## src/rtl/stopwatch_pkg.sv

```systemverilog
// Shared constants for the stopwatch time counter: the packed MM:SS.cc
// vector width, per-digit rollover limits and the field offsets of each
// BCD digit inside the packed vector.
package stopwatch_pkg;

  localparam int DIGIT_W = 4;
  localparam int TIME_W  = 6 * DIGIT_W;

  // Highest legal value of each BCD digit before it rolls over to 0.
  localparam int CS_LO_MAX  = 9;
  localparam int CS_HI_MAX  = 9;
  localparam int SEC_LO_MAX = 9;
  localparam int SEC_HI_MAX = 5;
  localparam int MIN_LO_MAX = 9;
  localparam int MIN_HI_MAX = 5;

  // Bit offsets of each digit in {min_hi,min_lo,sec_hi,sec_lo,cs_hi,cs_lo}.
  localparam int CS_LO_OFF  = 0;
  localparam int CS_HI_OFF  = 4;
  localparam int SEC_LO_OFF = 8;
  localparam int SEC_HI_OFF = 12;
  localparam int MIN_LO_OFF = 16;
  localparam int MIN_HI_OFF = 20;

  typedef logic [TIME_W-1:0] time_vec_t;

endpackage

```

## src/rtl/stopwatch_time_counter_bcd_digit.sv

```systemverilog
// One BCD digit of the stopwatch carry chain. Counts 0..MAX on each inc
// and wraps to 0; carry_out is combinational so a whole chain of digits
// resolves its carries within a single clock edge.
module bcd_digit #(
  parameter int MAX = 9
) (
  input  logic       clk,
  input  logic       reset,
  input  logic       inc,
  output logic [3:0] value,
  output logic       carry_out
);

  localparam logic [3:0] MAX_V = 4'(MAX);

  assign carry_out = inc && (value == MAX_V);

  // Digit register: clear on reset, advance or wrap on inc, else hold.
  always_ff @(posedge clk) begin
    if (reset) begin
      value <= 4'd0;
    end else if (inc) begin
      value <= (value == MAX_V) ? 4'd0 : value + 4'd1;
    end else begin
      value <= value;
    end
  end

endmodule

```

## src/rtl/stopwatch_time_counter.sv

```systemverilog
// Stopwatch time counter: divides the system clock down to a 10 ms tick,
// keeps elapsed time as BCD MM:SS.cc in a six-digit carry chain and keeps
// a display copy that either follows the live count (one cycle behind) or
// stays frozen.
//
// count_en and display_en are plain levels from the control stage; there
// is no valid/ready handshake on this block, every edge samples both.
//
// Build option: define STOPWATCH_SATURATE_EN to stop at 59:59.99 instead
// of wrapping to 00:00.00; wrapped then means "saturated".
module stopwatch_time_counter
  import stopwatch_pkg::*;
#(
  parameter int CLK_HZ  = 50_000_000,
  parameter int TICK_HZ = 100
) (
  input  logic              clk,
  input  logic              reset,
  input  logic              count_en,
  input  logic              display_en,
  output logic [TIME_W-1:0] disp_digits,
  output logic [TIME_W-1:0] live_digits,
  output logic              tick,
  output logic              wrapped
);

  localparam int DIV = (TICK_HZ > 0) ? (CLK_HZ / TICK_HZ) : 0;
  localparam int PW  = (DIV > 1) ? $clog2(DIV) : 1;
  localparam logic [PW-1:0] LAST = PW'(DIV - 1);

  generate
    if ((TICK_HZ <= 0) || (DIV < 2) || ((DIV * TICK_HZ) != CLK_HZ)) begin : g_bad_div
      $error("stopwatch_time_counter: CLK_HZ/TICK_HZ must be an integer >= 2");
    end
  endgenerate

  logic [PW-1:0]      presc;
  logic               step;
  logic               chain_inc;
  logic               wrap_evt;
  logic [5:0]         carry;
  logic [DIGIT_W-1:0] d_cs_lo, d_cs_hi, d_sec_lo, d_sec_hi, d_min_lo, d_min_hi;

  // A 10 ms increment is due on this edge.
  assign step = count_en && (presc == LAST);

`ifdef STOPWATCH_SATURATE_EN
  logic at_max;
  assign at_max = (d_min_hi == 4'(MIN_HI_MAX)) && (d_min_lo == 4'(MIN_LO_MAX)) &&
                  (d_sec_hi == 4'(SEC_HI_MAX)) && (d_sec_lo == 4'(SEC_LO_MAX)) &&
                  (d_cs_hi  == 4'(CS_HI_MAX))  && (d_cs_lo  == 4'(CS_LO_MAX));
  // Hold the chain at 59:59.99; the top carry can then never fire.
  assign chain_inc = step && !at_max;
  assign wrap_evt  = (step && at_max) || carry[5];
`else
  assign chain_inc = step;
  assign wrap_evt  = carry[5];
`endif

  bcd_digit #(.MAX(CS_LO_MAX)) u_cs_lo (
    .clk(clk), .reset(reset), .inc(chain_inc), .value(d_cs_lo), .carry_out(carry[0])
  );
  bcd_digit #(.MAX(CS_HI_MAX)) u_cs_hi (
    .clk(clk), .reset(reset), .inc(carry[0]), .value(d_cs_hi), .carry_out(carry[1])
  );
  bcd_digit #(.MAX(SEC_LO_MAX)) u_sec_lo (
    .clk(clk), .reset(reset), .inc(carry[1]), .value(d_sec_lo), .carry_out(carry[2])
  );
  bcd_digit #(.MAX(SEC_HI_MAX)) u_sec_hi (
    .clk(clk), .reset(reset), .inc(carry[2]), .value(d_sec_hi), .carry_out(carry[3])
  );
  bcd_digit #(.MAX(MIN_LO_MAX)) u_min_lo (
    .clk(clk), .reset(reset), .inc(carry[3]), .value(d_min_lo), .carry_out(carry[4])
  );
  bcd_digit #(.MAX(MIN_HI_MAX)) u_min_hi (
    .clk(clk), .reset(reset), .inc(carry[4]), .value(d_min_hi), .carry_out(carry[5])
  );

  assign live_digits[CS_LO_OFF  +: DIGIT_W] = d_cs_lo;
  assign live_digits[CS_HI_OFF  +: DIGIT_W] = d_cs_hi;
  assign live_digits[SEC_LO_OFF +: DIGIT_W] = d_sec_lo;
  assign live_digits[SEC_HI_OFF +: DIGIT_W] = d_sec_hi;
  assign live_digits[MIN_LO_OFF +: DIGIT_W] = d_min_lo;
  assign live_digits[MIN_HI_OFF +: DIGIT_W] = d_min_hi;

  // Prescaler, registered tick pulse and sticky wrapped flag; a pause
  // keeps the partial interval so resuming does not restart it.
  always_ff @(posedge clk) begin
    if (reset) begin
      presc   <= '0;
      tick    <= 1'b0;
      wrapped <= 1'b0;
    end else begin
      tick <= step;
      if (count_en) begin
        presc <= (presc == LAST) ? '0 : presc + 1'b1;
      end
      if (wrap_evt) begin
        wrapped <= 1'b1;
      end
    end
  end

  // Display copy samples the pre-increment live value while enabled.
  always_ff @(posedge clk) begin
    if (reset) begin
      disp_digits <= '0;
    end else if (display_en) begin
      disp_digits <= live_digits;
    end
  end

endmodule

```

## config.mk

```make
export PLATFORM = ihp-sg13g2
export DESIGN_NAME = stopwatch_time_counter
export DESIGN_NICKNAME = d
export VERILOG_FILES = /design/src/rtl/stopwatch_pkg.sv /design/src/rtl/stopwatch_time_counter_bcd_digit.sv /design/src/rtl/stopwatch_time_counter.sv
export SDC_FILE = /design/constraint.sdc
export NUM_CORES = 1
export LEC_CHECK = 0
export BUFFER_PORTS_ARGS = -buffer_cell sg13g2_buf_2
export CORE_ASPECT_RATIO = 0.75
export CORE_MARGIN = 24
export CORE_UTILIZATION = 55
export DETAILED_ROUTE_END_ITERATION = 10
export PLACE_DENSITY = 0.83
export REMOVE_ABC_BUFFERS = 1
export SKIP_CTS_REPAIR_TIMING = 1
export SYNTH_ARGS = -nofsm -noshare
export SYNTH_HDL_FRONTEND = slang
export SYNTH_SLANG_ARGS = --single-unit
```

## constraint.sdc

```tcl
create_clock -name clk -period 2.9 [get_ports clk]
set_input_delay 0.145 -clock clk [delete_from_list [all_inputs] [get_ports clk]]
set_output_delay 0.145 -clock clk [all_outputs]
set_load 0.02 [all_outputs]
```

==> results of run 1 <==
## report_power, final
group          internal [uW]  total (uW)  switching, uW
sequential              1290        1290           2.23
combinational           12.7        42.2           29.4
clock                    427         699            272
total                   1730        2030            303
## stage by stage
step,util (%),total power [uW]
6_report,72.5,2030
5_1_grt,72.5,2090
4_1_cts,72.5,2040
3_5_place_dp,68.3,1350
3_3_place_gp,68.3,1340
2_1_floorplan,-,1320
## critical path, delay by kind of cell (launching register included)
kind / cells / cell delay [ps]
simple gates: 4 / 900
flops: 1 / 220
buf+inv: 1 / 210
mux: 1 / 200
## synth_stat cells, types with 2 or more instances
cell type	instances
nand4_1	18
nand2b_1	30
nand3b_1	3
nor4_1	8
nor2_1	46
buf_1	16
o21ai_1	13
mux2_1	10
nor2b_1	15
nor3_1	7
or3_1	2
inv_1	15
xnor2_1	8
dfrbpq_1	69
xor2_1	12
nand2_1	41
and4_1	4
buf_2	2
and3_1	3
nand3_1	13
a21oi_1	38
## metal layers
layer / wire length [um] / GRT usage (%)
Metal4: 202 / 0
Metal3: 5130 / 10.9
Metal5: 6 / 0
Metal2: 6110 / 16.1
## placed cells by master (no fill, tap or decap), types with 2 or more instances in the layout
master / count
a21oi_1: 38
and3_1: 3
and4_1: 4
buf_1: 21
buf_2: 54
buf_8: 16
dfrbpq_1: 69
inv_1: 26
mux2_1: 10
nand2_1: 41
nand2b_1: 30
nand3_1: 13
nand3b_1: 3
nand4_1: 18
nor2_1: 46
nor2b_1: 15
nor3_1: 7
nor4_1: 8
o21ai_1: 13
or3_1: 2
tiehi: 69
xnor2_1: 8
xor2_1: 12
## cell type report
type / instances / share of cell area, %
sequential: 69 / 43.5
multi-input combinational: 280 / 35.0
timing repair buffer: 75 / 8.26
tie: 69 / 6.44
clock buffer: 17 / 5.04
inverter: 15 / 1.05
clock inverter: 11 / 0.770
## state kept, by name, summed over array words and instances (netlist names)
signal          count
disp_digits        24
presc              19
tick                1
u_cs_hi.value       4
u_cs_lo.value       4
u_min_hi.value      4
u_min_lo.value      4
u_sec_hi.value      4
u_sec_lo.value      4
wrapped             1
## final timing paths
| kind | from | to | slack (ps) |
|---|---|---|---|
| worst max-delay path | presc[17]$_SDFFE_PP0P_ | u_min_hi.value[3]$_SDFFE_PP0P_ | 1250 |
| worst min-delay path | display_en | disp_digits[1]$_SDFFE_PP0P_ | 50 |
| worst max register to register | presc[17]$_SDFFE_PP0P_ | u_min_hi.value[3]$_SDFFE_PP0P_ | 1250 |
| worst min register to register | wrapped$_SDFFE_PP0P_ | wrapped$_SDFFE_PP0P_ | 300 |
## kinds of logic (layout without fill, tap and decap cells)
family / Yosys count / in the layout / synth area share (%)
AO/OA/AOI/OAI: 53 / 53 / 7.75
flip-flops: 69 / 69 / 53.5
XOR/XNOR: 20 / 20 / 4.59
other: 1 / 69 / 0.115
buffers and inverters: 33 / 118 / 3.41
AND/OR/NAND/NOR: 197 / 197 / 27.8
multiplexers: 10 / 10 / 2.87
==> metrics.yaml, run 1 <==
initialDrtViolationCount: 217
fin_ws_ps: 1250
drt-total-wl_mm: 11.5
drv_fanout: 1
dp_cells: 508
grt_overflow_total: 0
track_usage_pct: 6.62
synthToLayoutAreaGrowth_pct: 23.0
io_buffer_count: 53
cap_violations: 0
cts.sinks: 69
powerDensity_nw_per_um2: 261
rows: 23
crit_path_top_delay_cell: "nand3_1"
htreeDepth: 4
synth_largest_area_cell: "dfrbpq_1"
fillers: 508
timing.hold.ws_ps: 45.4
status: "complete, but fails checks"
tns_ps: 0
synth_seq_cells: 69
finalCritPeriodShare_pct: 57.1
die-area_sq_um: 24200
yosys_warnings: 1
p_leak_uw: 0.220
drt_drc_violations_left: 0
max-slew-margin-rel_pct: 83.7
die_w_um: 172
tritoncts: "done"
synth_area_sq_um: 6320
syn_area_per_cell_sq_um: 16.5
grt_pass1_vias: 3002
dr.pass1.iters: 4
start_util_pct: 59.0
worstSkewPairLatency_ps: 330
critical_path_required_ps: 3120
routedWlPerCell_um: 21.4
worst_pin_slew_ps: 409
peakVddDrop_mv: 4.19
ys_top_cells_by_area: "dfrbpq_1, a21oi_1, nor2_1, nand2_1, nand2b_1"
rsz0062_at_grt: "false"
ios: 54
worst_path_most_repeated_cell: "nor4_1"
finalSetupViolCount: 0
fin_crit_ps: 1650
crit_fanout: 8
whs_path_depth: 3
regArea_sq_um: 3380
cts_buffer_depth: 2
cts_root_buf: "buf_4"
ys_types: 31
core_sq_um: 10700
violations: "max-fanout violations"
finalHoldViolations: 0
multi_input_area_sq_um: 2720
antenna_found_initial: 0
grt_pass1_wl_mm: 18.5
tap_cells: 0
via_per_inst: 5.46
critPathKind: "reg -> reg"
r2r_cells: 6
die_h_um: 141
hp-class: "in -> reg"
grt_max_degree: 17
place_area_sq_um: 7320
worstSetupStartpointType: "register"
clkTransAtPathRegs_ps: 30
worstSetupEndpointType: "register"
synth_top_cell_area_share_pct: 53.5
slew_viol_final: 0
syn_inst: 383
dp_hpwl_mm: 8.97
path_cells: "nand2_1 > nor4_1 > nand3_1 > buf_1 > nor4_1 > mux2_1"
drive_above_1_share_pct: 14.0
gp_congestion: 0.488
fmax_ghz: 0.604
clock_skew_ps: 5.12
critPathMaxStageDelay_ps: 350
final_cell_area_sq_um: 7780
num_vias: 2929
postRouteAntennaNets: 0
fin_nets: 531
ys_seq_area_share_pct: 53.5
critPathArrivalTime_ps: 1870
cts_made_buffers: 17
ys.flop_type: "dfrbpq_1"
final_cells: 536
dp_slack_ps: 1260
antennaDiodeCount: 0
Note: power is estimated with default switching activity, not from simulation.
==> run 2: changes to the inputs <==
--- a/config.mk
+++ b/config.mk
@@ -5,12 +5,13 @@
 export SDC_FILE = /design/constraint.sdc
 export NUM_CORES = 1
 export LEC_CHECK = 0
+export ABC_AREA = 1
 export BUFFER_PORTS_ARGS = -buffer_cell sg13g2_buf_2
 export CORE_ASPECT_RATIO = 0.75
 export CORE_MARGIN = 24
-export CORE_UTILIZATION = 55
+export CORE_UTILIZATION = 51
 export DETAILED_ROUTE_END_ITERATION = 10
-export PLACE_DENSITY = 0.83
+export PLACE_DENSITY = 0.82
 export REMOVE_ABC_BUFFERS = 1
 export SKIP_CTS_REPAIR_TIMING = 1
 export SYNTH_ARGS = -nofsm -noshare
==> constraint.sdc (replaced) <==
create_clock -name clk -period 1.5 [get_ports clk]
set_input_delay 0.075 -clock clk [delete_from_list [all_inputs] [get_ports clk]]
set_output_delay 0.075 -clock clk [all_outputs]
set_load 0.02 [all_outputs]
==> run 2 against run 1 <==
Compared with the run above:
- the flow finishes with violations (max-fanout violations, negative setup slack)
- global-route usage fell by 0.32 points
- non-clock buffer count rose by 18
- total power is 98% higher
- sequential cell count unchanged
- sequential share of layout area rose by 1.5 points
- clock power grew 93%
- core utilization down 1.8 points
- final area fell by 3.3%
- first-iteration DRC count down 4.6%
- setup slack got worse by 1400 ps
- clock-buffer cell count did not move
- area after synthesis shrank 8.7%
- largest cell class unchanged
==> metrics.yaml, run 2 <==
grt_overflow_total: 0  # unchanged
utilization_pct: 70.7  # -1.8 points
grt_max_degree: 17  # unchanged
track_usage_pct: 6.30  # -0.32 points
synth_most_common_cell: "dfrbpq_1"
final_cell_mix: "tiehi, dfrbpq_1, inv_1"
largest_register_ffs: 24  # unchanged
ys.flop_type: "dfrbpq_1"
fin_ws_ps: -184  # -1430 ps
start_util_pct: 54.3  # -4.7 points
antennaDiodeCount: 0  # unchanged
core_sq_um: 10600  # -0.78%
fin_nets: 530  # -0.19%
drt_drc_violations_left: 0  # unchanged
hp-class: "in -> reg"
synth_area_sq_um: 5780  # -8.7%
drive_above_1_share_pct: 19.8  # +5.8 points
layout_commonest_cell: "tiehi"
ys_types: 25  # -19%
grt_pass1_vias: 2737  # -8.8%
num_vias: 2857  # -2.5%
rows: 23  # unchanged
rsz0062_at_grt: "true"
critPathKind: "reg -> reg"
regMostFlops: "disp_digits"
routedWlPerCell_um: 21.5  # +0.51%
fin_crit_ps: 1680  # +29.9 ps
powerDensity_nw_per_um2: 536  # +100%
grt_pass1_wl_mm: 17.1  # -8.0%
via_per_inst: 5.34  # -2.3%
cts.sinks: 69  # unchanged
worstSetupStartpointType: "register"
status: "complete, but fails checks"
gp_congestion: 0.523  # +7.3%
io_buffer_count: 53  # unchanged
dp_hpwl_mm: 8.51  # -5.1%
die_w_um: 171  # -0.54%
cts_root_buf: "buf_4"
postRouteAntennaNets: 0  # unchanged
worst_pin_slew_ps: 276  # -132 ps
htreeDepth: 4  # unchanged
critPathMaxStageDelay_ps: 190  # -160 ps
crit_path_top_delay_cell: "dfrbpq_1"
ys_seq_area_share_pct: 58.5  # +5.1 points
yosys_warnings: 1  # unchanged
clock_skew_ps: 4.50  # -0.625 ps
worst_path_most_repeated_cell: "nor3_2"
die-area_sq_um: 23900  # -1.0%
finalCritPeriodShare_pct: 112  # +55 points
peakVddDrop_mv: 20.7  # +390%
syn_area_per_cell_sq_um: 16.2  # -2.0%
cts_buffer_depth: 2  # unchanged
initialDrtViolationCount: 207  # -4.6%
fmax_ghz: 0.594  # -1.8%
ios: 54  # unchanged
fillers: 487  # -4.1%
slew_viol_final: 0  # unchanged
ys_top_cells_by_area: "dfrbpq_1, nor3_1, nor2_1, a21oi_1, inv_1"
tritoncts: "done"
cap_violations: 0  # unchanged
worstSetupEndpointType: "register"
finalHoldViolations: 0  # unchanged
synth_commonest_cells: "dfrbpq_1, inv_1, nor2_1"
synthToLayoutAreaGrowth_pct: 30.2
crit_fanout: 5  # -3
finalSetupViolCount: 14  # +14
drt-total-wl_mm: 11.5  # +0.32%
die_h_um: 140  # -0.50%
dr.pass1.iters: 4  # unchanged
violations: "max-fanout violations, negative setup slack"
worstSkewPairLatency_ps: 330  # about the same
synth_largest_area_cell: "dfrbpq_1"
synth_seq_cells: 69  # unchanged
tap_cells: 0  # unchanged
p_leak_uw: 0.239  # +8.4%
path_cells: "nand2_2 > nor3_2 > nand4_1 > nor3_2 > nand4_1 > nor3_2 > nand2_2 > nor2_2 > nand3_1 > nor2b_1"
synth_top_cell_area_share_pct: 58.5  # +5.1 points
antenna_found_initial: 0  # unchanged
cts_made_buffers: 17  # unchanged
max-slew-margin-rel_pct: 89.0  # +5.3 points
drv_fanout: 1  # unchanged
syn_inst: 357  # -6.8%
reg.largest.list: "disp_digits (24), presc (19)"
finalPower_uw: 4030  # +98%
regToRegSetupSlack_ps: -180  # -1430 ps
critical_path_required_ps: 1720  # -1400 ps
critPathArrivalTime_ps: 1900  # +30 ps
clkTransAtPathRegs_ps: 30  # about the same
## run 2: critical path, delay by kind of cell (launching register included)
family / cells / cell delay (ps)
flops: 1 / 190
simple gates: 10 / 1370
## run 2: per-stage QoR
step           cells  hold slack [ps]  setup TNS [ps]  instance area [sq um]  setup slack [ps]
2_1_floorplan    414              128               0                   6190               119
3_3_place_gp     486              267               0                   6810              44.6
3_5_place_dp     486              273           -94.2                   6810             -47.4
4_1_cts          514            -80.0            -192                   7260             -96.1
5_1_grt          535              308           -3260                   7520              -263
6_report         535              295           -1150                   7520              -184
## run 2: final cells by class
type	count	area, sq um	area share (%)
inverters	57	319	4.25
multi-input cells	219	2060	27.4
clock inverters	11	59.9	0.796
clock buffers	17	392	5.21
flip-flops and latches	69	3380	45.0
repair buffers	93	806	10.7
tie cells	69	501	6.66
## run 2: path summary, 6_finish.rpt
path / from / to / depth (start not counted)
setup / recovery: presc[1]$_SDFFE_PP0P_ / presc[18]$_SDFFE_PP0P_ / 10
hold / removal: reset / wrapped$_SDFFE_PP0P_ / 3
setup reg to reg: presc[1]$_SDFFE_PP0P_ / presc[18]$_SDFFE_PP0P_ / 10
hold reg to reg: wrapped$_SDFFE_PP0P_ / wrapped$_SDFFE_PP0P_ / 2
## run 2: cells by family after synthesis
group           count (synthesis)  synth area share [%]
compound gates                 63                  9.96
buf+inv                        68                  6.88
other cells                     1                 0.126
simple gates                  151                  23.2
flops                          69                  58.5
xor+xnor                        5                  1.26
## run 2: where the power goes
part	total, uW	switching (uW)	internal, uW
Clock	1350	526	825
Sequential	2540	11.7	2530
Combinational	138	97.0	41.1
## run 2: layer usage
metal	vias up	wire (um)	track usage, %
Metal1	1505	-	-
Metal2	1274	6220	15.7
Metal3	78	4870	10.1
Metal4	0	400	0.0752
Metal5	-	0	0
==> run 3: changes to the inputs <==
--- a/config.mk
+++ b/config.mk
@@ -6,12 +6,11 @@
 export NUM_CORES = 1
 export LEC_CHECK = 0
 export ABC_AREA = 1
-export BUFFER_PORTS_ARGS = -buffer_cell sg13g2_buf_2
-export CORE_ASPECT_RATIO = 0.75
 export CORE_MARGIN = 24
-export CORE_UTILIZATION = 51
+export CORE_UTILIZATION = 55
 export DETAILED_ROUTE_END_ITERATION = 10
-export PLACE_DENSITY = 0.82
+export DONT_BUFFER_PORTS = 1
+export PLACE_DENSITY = 0.78
 export REMOVE_ABC_BUFFERS = 1
 export SKIP_CTS_REPAIR_TIMING = 1
 export SYNTH_ARGS = -nofsm -noshare
==> constraint.sdc (replaced) <==
create_clock -name clk -period 2.2 [get_ports clk]
set_input_delay 0.11 -clock clk [delete_from_list [all_inputs] [get_ports clk]]
set_output_delay 0.11 -clock clk [all_outputs]
set_load 0.02 [all_outputs]
==> run 3 against run 2 <==
Compared with the run above:
- the flow finishes with violations (max-fanout violations)
- clock skew about the same
- setup slack improved by 740 ps
- via count decreased by 14%
- first-iteration DRC count decreased by 37%
- non-clock buffer count decreased by 84
- die area decreased by 5.5%
- fmax increased by 2.2%
- global-route usage decreased by 0.071 points
==> metrics.yaml, run 3 (synthesis gave the netlist of run 2 again) <==
status: "complete, but fails checks"
violations: "max-fanout violations"
worst_pin_slew_ps: 602  # +326 ps
rsz0062_at_grt: "false"
cap_violations: 0  # unchanged
fin_nets: 446  # -16%
slew_viol_final: 0  # unchanged
cts_buffer_depth: 2  # unchanged
top_layer: "Metal4"
r2r-start: "presc[15]$_SDFFE_PP0P_"
finalSetupViolCount: 0  # -14
cts_root_buf: "buf_4"
pwr-share-seq_pct: 64.2  # +1.2 points
critPathMaxStageDelay_ps: 210  # +20 ps
drv_fanout: 3  # +2
timing.hold.ws_ps: 5.52  # -289 ps
crit_fanout: 7  # +2
dp_cells: 418  # -14%
die_h_um: 150  # +7.4%
place_area_sq_um: 6220  # -8.7%
start_util_pct: 57.5  # +3.2 points
peakVddDrop_mv: 4.09  # -80%
final_cells: 451  # -16%
critPathArrivalTime_ps: 1830  # -70 ps
regToRegEndpoint: "u_min_hi.value[2]$_SDFFE_PP0P_"
tns_ps: 0  # +1150 ps
worstHoldStart: "reset"
postRouteAntennaNets: 0  # unchanged
grt_pass1_wl_mm: 15.4  # -9.6%
largest_register_ffs: 24  # unchanged
wl_metal3_mm: 4.51  # -7.6%
p_int_uw: 2300  # -32%
clkTransAtPathRegs_ps: 30  # about the same
clock_skew_ps: 4.61  # +0.111 ps
worstSetupStartpointType: "register"
core_sq_um: 10000  # -5.6%
htreeDepth: 4  # unchanged
tap_cells: 0  # unchanged
antenna_found_initial: 0  # unchanged
hp-class: "in -> reg"
tritoncts: "done"
final_cell_mix: "dfrbpq_1, tiehi, inv_1"
route.metal4.wl_um: 174  # -56%
finalHoldViolations: 0  # unchanged
io_buffer_count: 0  # -100%
p_comb_share_pct: 2.3  # -1.1 points
worstSetupEndpointType: "register"
track_usage_pct: 6.23  # -0.071 points
grt_pass1_vias: 2495  # -8.8%
p_leak_uw: 0.237  # -0.68%
ios: 54  # unchanged
rows: 26  # +13%
p_clk_share_pct: 33.5  # about the same
dp_hpwl_mm: 7.31  # -14%
critPathKind: "reg -> reg"
r2r_cells: 15  # +5
gp_congestion: 0.495  # -5.4%
cts_made_buffers: 17  # unchanged
synthToLayoutAreaGrowth_pct: 17.4
finalPower_uw: 2720  # -32%
antennaDiodeCount: 0  # unchanged
fin_crit_ps: 1650  # -36.9 ps
worst_path_most_repeated_cell: "nand2_2"
regMostFlops: "disp_digits"
regToRegSetupSlack_ps: 550  # +740 ps
wl_metal2_mm: 5.16  # -17%
die_w_um: 150  # -12%
drive_above_1_share_pct: 8.43  # -11 points
drt-total-wl_mm: 9.84  # -14%
worstSkewPairLatency_ps: 330  # about the same
swShare_pct: 15.3  # -0.41 points
final_cell_area_sq_um: 6780  # -9.8%
num_vias: 2467  # -14%
min_to: "disp_digits[5]$_SDFFE_PP0P_"
critical_path_required_ps: 2390  # +670 ps
initialDrtViolationCount: 131  # -37%
via_per_inst: 5.47  # +2.4%
whs_path_depth: 3  # unchanged
cts.sinks: 69  # unchanged
crit_buf_inv: 2  # +2
path_cells: "nand2_2 > inv_2 > nand2_2 > nor3_2 > nand2_1 > nor3_2 > nand2_2 > nor2b_2 > nand2_2 > nor2_2 > nand2_2 > inv_2 > nand2_1 > nand2_1 > a21oi_1"
worst_path_dominant_cell_family: "simple AND/OR/NAND/NOR gates"
die-area_sq_um: 22600  # -5.5%
finalCritPeriodShare_pct: 74.9  # -37 points
drt_drc_violations_left: 0  # unchanged
grt_overflow_total: 0  # unchanged
p_switching_uw: 417  # -34%
max-slew-margin-rel_pct: 76.0  # -13 points
fmax_ghz: 0.607  # +2.2%
reg.largest.list: "disp_digits (24), presc (19)"
grt_max_degree: 49  # +32
routedWlPerCell_um: 21.8  # +1.5%
dr.pass1.iters: 4  # unchanged
powerDensity_nw_per_um2: 401  # -25%
crit_path_top_delay_cell: "dfrbpq_1"
[run 3: changes by cell type in the layout (fill, tap and decap cells not counted), sizes merged]
cell and change:
dlygate4sd3 +1, buf -85
[run 3: power by group through the flow]
stage	clock network (uW)	registers, uW	logic, uW
2_1_floorplan	0	1760	32.2
3_3_place_gp	0	1760	38.0
3_5_place_dp	0	1760	39.0
4_1_cts	924	1750	39.3
5_1_grt	983	1750	71.9
6_report	912	1750	62.5
[run 3: worst reg2reg max path: cells and delay by family (launching register included)]
family	cells	stage delay, ps
AOI/OAI and AO/OA	1	60
and+or+nand+nor	12	1120
buffers and inverters	2	110
DFF	1	210
[run 3: final cells by class]
cell class,count,area [sq um]
Sequential cell,69,3380
Clock inverter,11,59.9
Clock buffer,17,392
Multi-Input combinational cell,219,1990
Fill cell,485,3270
Inverter,57,318
Tie cell,69,501
Timing Repair Buffer,9,140
[run 3: metrics by stage]
stage               worst slack, ps  utilization [%]
finish                          552             67.5
global route                    377             67.5
CTS                             566             66.4
detailed placement              585             61.9
global placement                658             61.9
floorplan                       819                -
[run 3: how the worst max path moves through the flow]
stage | startpoint | endpoint | depth (start not counted)
2_1_floorplan | presc[15]$_SDFFE_PP0P_ | u_min_hi.value[2]$_SDFFE_PP0P_ | 15
3_3_place_gp | presc[15]$_SDFFE_PP0P_ | wrapped$_SDFFE_PP0P_ | 14
3_5_place_dp | presc[15]$_SDFFE_PP0P_ | u_min_hi.value[2]$_SDFFE_PP0P_ | 15
4_1_cts | presc[15]$_SDFFE_PP0P_ | u_min_hi.value[2]$_SDFFE_PP0P_ | 15
5_1_grt | presc[15]$_SDFFE_PP0P_ | u_min_hi.value[2]$_SDFFE_PP0P_ | 15
6_report | presc[15]$_SDFFE_PP0P_ | u_min_hi.value[2]$_SDFFE_PP0P_ | 15
[run 3: per-layer routing]
layer | track usage, % | up-vias
Metal1 | - | 1336
Metal2 | 15.4 | 1105
Metal3 | 10.1 | 26
Metal4 | 0.0618 | 0
Metal5 | 0 | -
